**src/rtl/riscv_core_id_input_t_pkg.sv**
```systemverilog
// Shared ID-input definitions: the canonical NOP, FSM states and counter widths.
package riscv_core_id_input_t_pkg;

    localparam logic [31:0] NOP_INSTR = 32'h00000013;
    localparam int          DROP_W    = 2;
    localparam int          OUTST_W   = 3;
    localparam int          SUM_W     = OUTST_W + 1;

    localparam logic [DROP_W-1:0] DROP_MAX = '1;

    typedef enum logic [1:0] {
        ST_IDLE     = 2'd0,
        ST_WAIT_RSP = 2'd1,
        ST_HOLD     = 2'd2
    } id_state_e;

endpackage

```
**src/rtl/riscv_core_id_skid_t.sv**
```systemverilog
// One-entry holding register plus the mux that picks what decode sees:
// bubble first, then the held word, then the word arriving from memory.
module riscv_core_id_skid_t
    import riscv_core_id_input_t_pkg::*;
(
    input  logic        i_clk,
    input  logic        i_rst_n,
    input  logic        i_load,
    input  logic        i_discard,
    input  logic [31:0] i_rdata,
    input  logic        i_sel_direct,
    input  logic        i_sel_hold,
    input  logic        i_bubble,
    output logic [31:0] o_instr,
    output logic        o_valid,
    output logic        o_bubble
);

    logic [31:0] r_hold;

    always_ff @(posedge i_clk or negedge i_rst_n) begin
        if (!i_rst_n) begin
            r_hold <= NOP_INSTR;
        end else if (i_discard) begin
            r_hold <= NOP_INSTR;
        end else if (i_load) begin
            r_hold <= i_rdata;
        end
    end

    always_comb begin
        o_instr  = NOP_INSTR;
        o_valid  = 1'b0;
        o_bubble = 1'b0;
        if (i_bubble) begin
            o_valid  = 1'b1;
            o_bubble = 1'b1;
        end else if (i_sel_hold) begin
            o_instr = r_hold;
            o_valid = 1'b1;
        end else if (i_sel_direct) begin
            o_instr = i_rdata;
            o_valid = 1'b1;
        end
    end

endmodule

```
**src/rtl/riscv_core_id_input_t.sv**
```systemverilog
// ID-stage input: PC/clear/stall registers, fetch-response tracking FSM,
// drop counter for responses orphaned by a flush, and the sticky overrun flag.
module riscv_core_id_input_t
    import riscv_core_id_input_t_pkg::*;
(
    input  logic        CLK,
    input  logic        RST,
    input  logic [31:0] r_id_pc_D,
    input  logic        r_id_pc_WE,
    input  logic        r_id_clear_D,
    input  logic        r_id_clear_WE,
    input  logic        r_id_stall_D,
    input  logic        r_id_stall_WE,
    input  logic [31:0] imem_rdata,
    input  logic        imem_rvalid,
    input  logic        id_ready,
    output logic [31:0] r_id_pc_Q,
    output logic        r_id_clear_Q,
    output logic        r_id_stall_Q,
    output logic [31:0] id_instr_Q,
    output logic        id_valid,
    output logic        id_bubble,
    output logic        id_overrun
);

    id_state_e          r_state;
    id_state_e          w_state_next;
    logic [DROP_W-1:0]  r_drop;
    logic [DROP_W-1:0]  w_drop_next;
    logic [OUTST_W-1:0] r_outst;
    logic [OUTST_W-1:0] w_outst_next;
    logic [OUTST_W-1:0] w_outst_left;
    logic [SUM_W-1:0]   w_drop_sum;
    logic               w_drop_ovf;
    logic               r_overrun;
    logic               w_overrun_set;
    logic               w_fetch;
    logic               w_fetch_drop;
    logic               w_flush;
    logic               w_rsp;
    logic               w_discard;
    logic               w_accept;
    logic               w_outst_dec;
    logic               w_load_hold;
    logic               w_sel_direct;
    logic               w_sel_hold;

    assign w_fetch      = r_id_pc_WE & ~r_id_stall_D & ~r_id_clear_D;
    assign w_fetch_drop = r_id_pc_WE & ~r_id_stall_D &  r_id_clear_D;
    assign w_flush      = r_id_clear_WE & r_id_clear_D;
    assign w_discard    = imem_rvalid & (r_drop != '0);
    assign w_rsp        = imem_rvalid & (r_drop == '0);
    // A pending bubble owns the decode handshake, so a real word cannot retire under it.
    assign w_accept     = id_ready & ~r_id_clear_Q;
    assign w_outst_dec  = w_rsp & (r_outst != '0);
    assign w_sel_direct = (r_state == ST_WAIT_RSP) & w_rsp;
    assign w_sel_hold   = (r_state == ST_HOLD);
    assign id_overrun   = r_overrun;

    always_comb begin
        w_outst_next = r_outst;
        if (w_outst_dec) begin
            w_outst_next = w_outst_next - 1'b1;
        end
        if (w_fetch && (w_outst_next != '1)) begin
            w_outst_next = w_outst_next + 1'b1;
        end
        if (w_flush) begin
            w_outst_next = '0;
        end
    end

    // Every response still in flight at a flush becomes a future drop.
    always_comb begin
        w_outst_left = r_outst - {{(OUTST_W-1){1'b0}}, w_outst_dec};
        w_drop_sum   = SUM_W'(r_drop)
                     + (w_flush ? SUM_W'(w_outst_left) : '0)
                     + SUM_W'(w_fetch_drop)
                     - SUM_W'(w_discard);
        w_drop_ovf   = (w_drop_sum > SUM_W'(DROP_MAX));
        w_drop_next  = w_drop_ovf ? DROP_MAX : w_drop_sum[DROP_W-1:0];
    end

    always_comb begin
        w_state_next  = r_state;
        w_load_hold   = 1'b0;
        w_overrun_set = w_drop_ovf;
        case (r_state)
            ST_IDLE: begin
                if (w_rsp) begin
                    w_overrun_set = 1'b1;
                end
                if (w_fetch) begin
                    w_state_next = ST_WAIT_RSP;
                end
            end
            ST_WAIT_RSP: begin
                if (w_rsp) begin
                    if (w_accept) begin
                        w_state_next = (w_outst_next != '0) ? ST_WAIT_RSP : ST_IDLE;
                    end else begin
                        w_load_hold  = 1'b1;
                        w_state_next = ST_HOLD;
                    end
                end
            end
            ST_HOLD: begin
                if (w_rsp) begin
                    w_overrun_set = 1'b1;
                end
                if (w_accept) begin
                    w_state_next = (w_outst_next != '0) ? ST_WAIT_RSP : ST_IDLE;
                end else if (w_fetch) begin
                    w_overrun_set = 1'b1;
                end
            end
            default: begin
                w_state_next = ST_IDLE;
            end
        endcase
        if (w_flush) begin
            w_state_next = ST_IDLE;
            w_load_hold  = 1'b0;
        end
    end

    always_ff @(posedge CLK or negedge RST) begin
        if (!RST) begin
            r_state      <= ST_IDLE;
            r_drop       <= '0;
            r_outst      <= '0;
            r_overrun    <= 1'b0;
            r_id_pc_Q    <= 32'h00000000;
            r_id_clear_Q <= 1'b0;
            r_id_stall_Q <= 1'b0;
        end else begin
            r_state   <= w_state_next;
            r_drop    <= w_drop_next;
            r_outst   <= w_outst_next;
            r_overrun <= r_overrun | w_overrun_set;
            if (r_id_pc_WE) begin
                r_id_pc_Q <= r_id_pc_D;
            end
            if (r_id_clear_WE) begin
                r_id_clear_Q <= r_id_clear_D;
            end
            if (r_id_stall_WE) begin
                r_id_stall_Q <= r_id_stall_D;
            end
        end
    end

    riscv_core_id_skid_t u_skid (
        .i_clk        (CLK),
        .i_rst_n      (RST),
        .i_load       (w_load_hold),
        .i_discard    (w_flush),
        .i_rdata      (imem_rdata),
        .i_sel_direct (w_sel_direct),
        .i_sel_hold   (w_sel_hold),
        .i_bubble     (r_id_clear_Q),
        .o_instr      (id_instr_Q),
        .o_valid      (id_valid),
        .o_bubble     (id_bubble)
    );

endmodule

```
**config.mk**
```make
export PLATFORM = asap7
export DESIGN_NAME = riscv_core_id_input_t
export DESIGN_NICKNAME = d
export VERILOG_FILES = /design/src/rtl/riscv_core_id_input_t_pkg.sv /design/src/rtl/riscv_core_id_skid_t.sv /design/src/rtl/riscv_core_id_input_t.sv
export SDC_FILE = /design/constraint.sdc
export NUM_CORES = 1
export LEC_CHECK = 0
export BUFFER_PORTS_ARGS = -buffer_cell BUFx2_ASAP7_75t_R
export CAP_MARGIN = 20
export CORE_MARGIN = 1
export CORE_UTILIZATION = 40
export CORNER = TC
export DETAILED_ROUTE_END_ITERATION = 8
export PLACE_DENSITY = 0.64
export SYNTH_ARGS = -nofsm -noshare
export SYNTH_HDL_FRONTEND = slang
export SYNTH_SLANG_ARGS = --single-unit
```
**constraint.sdc**
```tcl
# times in ps, capacitances in fF
create_clock -name CLK -period 400 [get_ports CLK]
set_input_delay 80 -clock CLK [delete_from_list [all_inputs] [get_ports CLK]]
set_output_delay 80 -clock CLK [all_outputs]
set_load 5 [all_outputs]
```
==> qor.log, run 1 <==
[status] result of the run complete, no violations
[die] initial cell density of the core 40.57%
[sta] setup-violating endpoint count in the final report 0
[sta] number of failing hold endpoints at the final stage 0
[finish] layout overhead on the synthesized area 33.42%
[job] reported max-cap violation count 0
[finish] final layout net count 734
[place] count of buffers from port buffering 141
[route] post-route M2 wirelength 565 um
[route] number of vias after detailed routing 5,006
[route] number of optimization iterations in the first detailed-route pass 4
[route] routed wire length on M4 140 um
[global_route] residual overflow from global routing 0
[clock_network] count of clock tree sinks 74
[route] Routed Wire Length 1.500 mm
[synth] Synth Register Bits 74
[sta] slew margin rel. 47.48%
[pwr] maximum vdd ir drop 1.816 mV
[sta] smallest hold slack 29.92 ps
[pwr] leak pwr 70.45 nW
[sta] transition at the pin with the smallest max-transition slack 168.1 ps
[worst_setup_path] Worst EP required 320 ps
[clock_network] clock-pin slew of the registers on the worst-case setup and hold paths 25 ps
[global_route] pin count of the biggest net entering global routing 43
[sta] worst clock skew 4.074 ps
[worst_setup_path] critical path launch point type flop
[sta] Max Fclk 2.547 GHz
[die] Die ar. 204.2 sq um
[die] placeable core area 148.9 sq um
[die] IO Pins 142
[synth] mean instance size in the synthesized netlist 0.1364 sq um
[route] final routed DRC violation total 0
[clock_network] clock root buffer BUFx4
[worst_setup_path] arrival time of the worst setup path 313 ps
[place] final estimated routing congestion in global placement 0.5499
[synth] fraction of registers with async set/reset 100.0%
[place] total placed instance area 75.10 sq um
[pwr] power per cell area 7593 nW/um^2
[synth] number of cells produced by synthesis 443
[synth] Yosys warning count 1
[sta] final max-slew violation count 0
[die] Die W 14.29 um
[sta] part of the cycle the worst path needs 98.15%
[finish] finished layout cell area 80.61 sq um
[worst_setup_path] Critical Path Sink Type output port
[place] half-perimeter wire length of the detailed placement result 1.018 mm
[die] number of standard-cell rows in the floorplan 45
[synth] top flip-flop cell by instance count after synthesis DFFASRHQNx1
[synth] share of the yosys chip area belonging to registers 46.43%
[route] Post-DRT Antenna Nets 0
[route] drt wl/cell 1.989 um
[global_route] vias in the first global route 4,799
[sta] unrepaired setup endpoints after global routing true
[die] Vert. Die Dim 14.29 um
[route] detailed-route vias per instance 6.639
[finish] fraction of final layout cells sized beyond drive strength 1 45.03%
[synth] Yosys cell types 39
[global_route] first-pass GRT wire length 2.398 mm
[finish] utilization after layout 54.13%
[worst_setup_path] largest fanout on the critical path 8
[sta] summed negative setup slack over all endpoints 0 ps
[synth] combined area of all synthesized cells 60.42 sq um
[clock_network] worst skew pair latency 64 ps
[route] iteration-0 DRC count of the detailed router 193
[global_route] global routing usage summed across all routing layers 9.082%
[clock_network] H-tree lvl count 3
[sta] minimum period implied by the final worst setup slack 392.6 ps
[clock_network] cts bufs inserted 9
[clock_network] CTS Buffer Depth 2
[hold_path] Worst Hold Class in -> reg
[route] length of routed M3 wiring 698 um
[finish] antenna cell count 0
[clock_network] TritonCTS clock tree built
[worst_setup_path] CP Class reg -> out
## through the flow
step,instances,setup slack (ps),power [mW]
final,754,7.412,0.6121
after floorplan,516,29.36,0.4004
after global routing,754,-4.938,0.6344
after global placement,726,9.885,0.4461
after CTS,752,-5.808,0.6094
after detailed placement,726,2.493,0.4491
## cell usage in the layout (no fill, tap or decap), types with 3 or more instances in the layout
cell type    count
AND2x2          63
AND3x1           4
AND3x4           3
AO21x1          62
AO22x2           7
AO32x1          35
AOI22x1          3
BUFx2          110
BUFx3           23
BUFx4            9
BUFx6f          34
DFFASRHQNx1     74
INVx1           79
NAND2x1         10
NOR2x1           5
OA211x2         24
OA21x2           3
OR2x2            5
OR3x1            4
TIEHIx1         74
## critical path: stages, from the launching register on
cell and delay (ps):
DFFASRHQNx1 75, AND3x4 35, AND3x4 37, BUFx6f 26, AO32x1 30, AND2x2 22, BUFx6f 20
## power by group
group,leakage (nW),switching (mW),internal [mW]
Sequential,12.0,0.0143,0.199
Clock,1.99,0.0827,0.0599
Combinational,56.5,0.135,0.120
## layer usage
metal	vias to the layer above	share of wire [%]	global-route usage, %
M3	344	47	17.14
M1	1850	-	-
M5	0	6.4	4.743
M2	2704	38	20.24
M7	-	0	0
M4	108	9.3	2.600
M6	0	0	0
## cell families after synthesis
| family | synth area share (%) |
|---|---|
| compound gates | 25.68 |
| buf+inv | 10.67 |
| simple gates | 15.69 |
| flops | 46.43 |
| xor+xnor | 0.7963 |
| fa+ha+maj | 0.6757 |
| other cells | 0.07239 |
## flip-flops by register name (all words and copies together) (netlist names)
signal         count
id_overrun         1
r_drop             2
r_id_clear_Q       1
r_id_pc_Q         32
r_id_stall_Q       1
r_outst            3
r_state            2
u_skid.r_hold     32
## final timing paths
check                            startpoint                end  slack (ps)  cells after the start
max                               r_drop[0]     id_instr_Q[14]           7                      6
min                           r_id_clear_WE       r_id_clear_Q          30                      2
max reg2reg                       r_drop[1]          r_drop[0]          15                     14
min reg2reg                u_skid.r_hold[4]   u_skid.r_hold[4]          56                      1
max in group asynchronous               RST      r_id_pc_Q[23]         244                      2
min in group asynchronous               RST  u_skid.r_hold[14]          35                      1
## synth_stat cells, types with 2 or more instances
master       number  area, sq um
INVx1            79        3.455
DFFASRHQNx1      74        28.05
AND2x2           63        5.511
AO21x1           62        5.424
AO32x1           35        4.082
BUFx2            29        2.114
OA211x2          24        2.799
NAND2x1          10       0.8748
AO22x2            7        1.021
BUFx3             5       0.4374
NOR2x1            5       0.4374
OR2x2             5       0.4374
AND3x1            4       0.3499
OR3x1             4       0.3499
AOI22x1           3       0.4374
OA21x2            3       0.3062
AND3x4            2       0.4082
AOI21x1           2       0.2333
BUFx4f            2       0.2333
FAx1              2       0.4082
NAND3x1           2       0.3208
OAI21x1           2       0.2333
OR4x1             2       0.2041
XOR2x2            2       0.3208
## area by class of cell
class | count | area (sq um)
multi-input combinational | 251 | 25.98
inverter | 80 | 3.514
sequential | 74 | 28.05
tie | 74 | 3.237
fill | 859 | 68.32
clock inverter | 5 | 0.4520
tap | 90 | 2.624
timing repair buffer | 169 | 15.56
clock buffer | 11 | 1.196
## repair_timing
action,4_1_cts,5_1_grt
hold buffers,0,0
gates cloned,4,0
setup buffers,6,3
resized for setup,104,2
endpoints found under the setup margin,33,35
pin swaps,0,6
Note: power is estimated with default switching activity, not from simulation.
==> inputs of run 2 (changes only) <==
Settings changed: CAP_MARGIN 20 to not set, GPL_TIMING_DRIVEN set to 0.
==> run 2 against run 1 <==
Effect of this change:
- flip-flop and latch count unchanged
- largest cell class unchanged
- register-to-register slack worse by 2 ps
- largest power group unchanged
- count of clock-buffer cells in the layout up 3
- die area unchanged
- total power up 3.8%
==> qor.log, run 2 (same netlist as run 1, synthesis figures left out) <==
[finish] Multi-input gate area 26.08 sq um
[clock_network] cts bufs inserted 9
[finish] most common cell after layout, fill and taps aside BUFx2
[worst_setup_path] Critical Path Sink Type output port
[route] Routed Wire Length 1.472 mm
[die] initial cell density of the core 40.57%
[die] Vert. Die Dim 14.29 um
[worst_setup_path] Worst EP required 320 ps
[finish] count of fill cells added during filler insertion 825
[sta] setup-violating endpoint count in the final report 0
[global_route] vias in the first global route 4,783
[route] final routed DRC violation total 0
[die] placeable core area 148.9 sq um
[clock_network] TritonCTS clock tree built
[clock_network] H-tree lvl count 3
[place] worst-case setup slack after placement -3.963 ps
[clock_network] worst skew pair latency 64 ps
[finish] most frequent cells in the layout BUFx2 (135), INVx1 (79), DFFASRHQNx1 (74), TIEHIx1 (74), AND2x2 (63)
[status] result of the run complete, no violations
[die] IO Pins 142
[job] reported max-cap violation count 0
[pwr] leak pwr 68.36 nW
[sta] minimum period implied by the final worst setup slack 388.4 ps
[sta] transition at the pin with the smallest max-transition slack 94.10 ps
[finish] utilization after layout 54.63%
[place] count of buffers from port buffering 139
[finish] fraction of final layout cells sized beyond drive strength 1 46.48%
[global_route] pin count of the biggest net entering global routing 33
[sta] slack of the critical path 11.56 ps
[finish] registers with the most flip-flops r_id_pc_Q: 32 flops, u_skid.r_hold: 32 flops, r_outst: 3 flops
[place] half-perimeter wire length of the detailed placement result 1.092 mm
[worst_setup_path] CP Class reg -> out
[route] detailed-route vias per instance 6.484
[finish] number of non-filler instances in the completed layout 772
[die] number of standard-cell rows in the floorplan 45
[die] Die W 14.29 um
[clock_network] CTS Buffer Depth 2
[pwr] power per cell area 7810 nW/um^2
[finish] antenna cell count 0
[sta] Max Fclk 2.574 GHz
[sta] part of the cycle the worst path needs 97.11%
[worst_setup_path] largest fanout on the critical path 10
[finish] layout overhead on the synthesized area 34.65%
[global_route] residual overflow from global routing 0
[sta] worst clock skew 3.877 ps
[pwr] maximum vdd ir drop 1.921 mV
[route] Post-DRT Antenna Nets 0
[route] iteration-0 DRC count of the detailed router 124
[finish] Sequential Area 28.05 sq um
[finish] final layout net count 752
[global_route] first-pass GRT wire length 2.305 mm
[hold_path] Worst Hold Class in -> async
[sta] final max-slew violation count 0
[route] drt wl/cell 1.907 um
[place] final estimated routing congestion in global placement 0.5540
[global_route] global routing usage summed across all routing layers 8.694%
[sta] slew margin rel. 70.59%
[clock_network] clock-pin slew of the registers on the worst-case setup and hold paths 24 ps
[route] number of vias after detailed routing 5,006
[die] Die ar. 204.2 sq um
[worst_setup_path] critical path launch point type flop
[clock_network] clock root buffer BUFx4
[sta] number of failing hold endpoints at the final stage 0
[clock_network] count of clock tree sinks 74
[place] placed instance count 747
[worst_setup_path] arrival time of the worst setup path 308 ps
[route] number of optimization iterations in the first detailed-route pass 4
run 2: worst paths after layout:
check	from	to	slack, ps	cells after the start
max	r_drop[0]	id_instr_Q[15]	12	6
min reg2reg	u_skid.r_hold[4]	u_skid.r_hold[4]	57	1
min	RST	u_skid.r_hold[11]	25	1
max in group asynchronous	RST	u_skid.r_hold[0]	279	2
min in group CLK	r_id_clear_WE	r_id_clear_Q	28	2
max reg2reg	r_drop[1]	r_drop[0]	13	14
run 2: stage by stage:
stage          TNS, ps  hold WS (ps)  cell area, sq um  power [mW]
6_report             0         24.59             81.36      0.6354
3_3_place_gp    -7.234         56.73             76.37      0.4508
2_1_floorplan        0         53.33             63.61      0.4004
4_1_cts              0         24.49             80.39      0.6299
5_1_grt         -1.596         21.67             81.36      0.6576
3_5_place_dp    -8.863         56.18             77.01      0.4548
run 2: layer usage:
layer  vias to the layer above  track usage [%]  routed length [um]
M1                        1888                -                   -
M2                        2669            19.45                 561
M3                         338            16.36                 690
M4                         111            2.065                 117
M5                           0            4.982                 103
M6                           0                0                   0
M7                           -                0                   0
run 2: final cells by class:
| class | count | area share (%) |
|---|---|---|
| clock inverters | 2 | 0.2151 |
| multi-input cells | 252 | 32.06 |
| repair buffers | 150 | 15.11 |
| flip-flops and latches | 74 | 34.48 |
| inverters | 80 | 4.319 |
| well taps | 90 | 3.226 |
| plain buffers | 36 | 4.427 |
| tie cells | 74 | 3.978 |
| clock buffers | 14 | 2.186 |
run 2: repair_timing:
item / 4_1_cts / 5_1_grt
pin swaps: 1 / 2
setup buffers: 5 / 4
endpoints found under the setup margin: 33 / 35
gates cloned: 0 / 1
endpoints found under the hold margin: 0 / 0
gates resized for setup: 44 / 15
hold buffers: 0 / 0
run 2: power breakdown:
part / internal (mW) / switching (mW) / total, mW
logic: 0.123 / 0.138 / 0.261
registers: 0.199 / 0.0120 / 0.211
clock network: 0.0847 / 0.0785 / 0.163
total: 0.407 / 0.228 / 0.635
run 2: worst max-delay path, stage by stage, from the launching register on:
cell         delay [ps]
DFFASRHQNx1          66
AND3x4               39
AND3x4               40
BUFx12f              24
AO32x1               30
AND2x2               21
BUFx4f               21
==> inputs of run 3 (changes only) <==
Settings changed: CELL_PAD_IN_SITES_DETAIL_PLACEMENT set to 1, CELL_PAD_IN_SITES_GLOBAL_PLACEMENT set to 1, CORE_MARGIN 1 to not set, PLACE_DENSITY 0.64 to 0.79.
==> run 3 against run 2 <==
Effect of this change:
- critical path depth did not move
- clock power hardly changed
- sequential share of layout area rose by 0.40 points
- sequential power barely moved
- core utilization is 0.63 points lower
- global-route usage up 0.78 points
- first-iteration DRC count up 31%
- flip-flop and latch count unchanged
- critical path type unchanged
- largest power group unchanged
==> qor.log, run 3 (same netlist as run 1, synthesis figures left out) <==
[die] Die W 14.29 um
[die] initial cell density of the core 40.57%
[sta] minimum period implied by the final worst setup slack 388.3 ps
[finish] final layout net count 749
[worst_setup_path] Crit path buffers/inverters 2
[clock_network] count of clock tree sinks 74
[finish] most common cell after layout, fill and taps aside BUFx2
[hold_path] worst hold start r_id_clear_WE
[worst_setup_path] reg-to-reg setup timing slack 13 ps
[die] placeable core area 148.9 sq um
[sta] Max Fclk 2.575 GHz
[finish] fraction of final layout cells sized beyond drive strength 1 46.39%
[route] number of optimization iterations in the first detailed-route pass 4
[worst_setup_path] CP max stage delay 68 ps
[sta] number of failing hold endpoints at the final stage 0
[pwr] leak pwr 66.06 nW
[status] result of the run complete, no violations
[worst_setup_path] number of cells on the worst reg-to-reg path 14
[clock_network] CTS Hold Buffers Added 0
[pwr] maximum vdd ir drop 2.100 mV
[place] count of buffers from port buffering 139
[worst_setup_path] destination of the worst register-to-register timing path r_drop[1]
[hold_path] sink of the worst hold path r_id_clear_Q
[route] detailed-route vias per instance 6.581
[sta] transition at the pin with the smallest max-transition slack 138.6 ps
[clock_network] worst skew pair latency 64 ps
[route] post-route M2 wirelength 575 um
[sta] slew margin rel. 56.67%
[sta] final max-slew violation count 0
[global_route] pin count of the biggest net entering global routing 30
[worst_setup_path] Critical Path Sink Type output port
[worst_setup_path] chain of cells forming the critical path AND3x4, AND3x4, BUFx6f, AO32x1, AND2x2, BUFx3
[clock_network] cts bufs inserted 9
[route] number of vias after detailed routing 5,061
[route] drt wl/cell 2.042 um
[route] Routed Wire Length 1.570 mm
[die] Die ar. 204.2 sq um
[clock_network] H-tree lvl count 3
[sta] smallest hold slack 28.61 ps
[sta] part of the cycle the worst path needs 97.08%
[place] final estimated routing congestion in global placement 0.5661
[worst_setup_path] crit-path most repeated cell AND3x4
[clock_network] clock root buffer BUFx4
[global_route] vias in the first global route 5,023
[global_route] first-pass GRT wire length 2.497 mm
[finish] most frequent cells in the layout BUFx2 (134), INVx1 (78), DFFASRHQNx1 (74), TIEHIx1 (74), AND2x2 (63)
[die] number of standard-cell rows in the floorplan 45
[worst_setup_path] Crit path max-delay family simple AND/OR/NAND/NOR gates
[finish] utilization after layout 54.00%
[finish] layout overhead on the synthesized area 33.11%
[worst_setup_path] critical path launch point type flop
[sta] worst clock skew 3.543 ps
[finish] antenna cell count 0
[die] Vert. Die Dim 14.29 um
[die] IO Pins 142
[route] final routed DRC violation total 0
[worst_setup_path] CP Class reg -> out
[route] routed wire length on M4 114 um
[finish] registers with the most flip-flops r_id_pc_Q: 32 flops, u_skid.r_hold: 32 flops, r_outst: 3 flops
[worst_setup_path] largest fanout on the critical path 10
[global_route] global routing usage summed across all routing layers 9.476%
[worst_setup_path] reg-to-reg critical path startpoint r_drop[0]
[job] reported max-cap violation count 0
[sta] setup-violating endpoint count in the final report 0
[clock_network] CTS Buffer Depth 2
[route] length of routed M3 wiring 776 um
[clock_network] clock-pin slew of the registers on the worst-case setup and hold paths 23 ps
[route] iteration-0 DRC count of the detailed router 162
[finish] count of fill cells added during filler insertion 1,122
[pwr] power per cell area 7869 nW/um^2
[worst_setup_path] Critical Path Start r_drop[1]
[clock_network] TritonCTS clock tree built
[place] half-perimeter wire length of the detailed placement result 1.184 mm
[hold_path] Worst Hold Class in -> reg
[worst_setup_path] Worst EP required 320 ps
[hold_path] Hold Crit Depth 2
[worst_setup_path] arrival time of the worst setup path 308 ps
[global_route] residual overflow from global routing 0
[worst_setup_path] cell at the slowest stage of the critical path DFFASRHQNx1
[route] Post-DRT Antenna Nets 0
## run 3: changes by cell type in the layout (fill, tap and decap cells not counted), sizes merged
cell and delta:
AND3 -1, BUF -2
## run 3: per-layer routing
metal | up-vias | global-route usage (%) | part of all wire [%]
M7 | - | 0 | 0
M1 | 1880 | - | -
M5 | 0 | 4.743 | 6.6
M2 | 2762 | 20.06 | 37
M6 | 0 | 0 | 0
M3 | 307 | 18.95 | 49
M4 | 112 | 2.677 | 7.3
## run 3: repair_timing
item	4_1_cts	5_1_grt
resized for setup	45	4
pin swaps	1	2
setup buffers	4	2
setup endpoints to repair	33	35
gates cloned	1	0
## run 3: where the power goes
group | internal (mW) | switching [mW]
clock | 0.0830 | 0.0794
combinational | 0.120 | 0.139
sequential | 0.199 | 0.0123
total | 0.402 | 0.230
## run 3: final cells by class
| type | instances | area, sq um | share of cell area, % |
|---|---|---|---|
| timing repair buffer | 148 | 11.81 | 14.68 |
| inverter | 80 | 3.528 | 4.387 |
| tie | 74 | 3.237 | 4.025 |
| multi-input combinational | 251 | 25.98 | 32.31 |
| clock buffer | 14 | 1.750 | 2.175 |
| buffer | 36 | 3.251 | 4.043 |
| tap | 90 | 2.624 | 3.263 |
| clock inverter | 2 | 0.1895 | 0.2357 |
| sequential | 74 | 28.05 | 34.88 |
## run 3: worst max-delay path by stage
stage	end	slack (ps)	depth (start not counted)
2_1_floorplan	id_overrun	29	13
3_3_place_gp	r_drop[0]	-2	14
3_5_place_dp	r_drop[1]	-5	14
4_1_cts	id_instr_Q[27]	-1	7
5_1_grt	r_drop[0]	-0.3	14
6_report	id_instr_Q[29]	12	6
## run 3: metrics by stage
stage	instances	setup TNS, ps	instance area, sq um	worst slack (ps)	total power, mW
finish	769	0	80.42	11.70	0.6329
detailed placement	747	-12.45	76.95	-4.648	0.4566
floorplan	516	0	63.61	29.36	0.4004
global route	769	-0.3122	80.42	-0.3122	0.6558
global placement	745	-3.436	76.37	-1.746	0.4502
CTS	768	-5.466	80.19	-1.291	0.6291
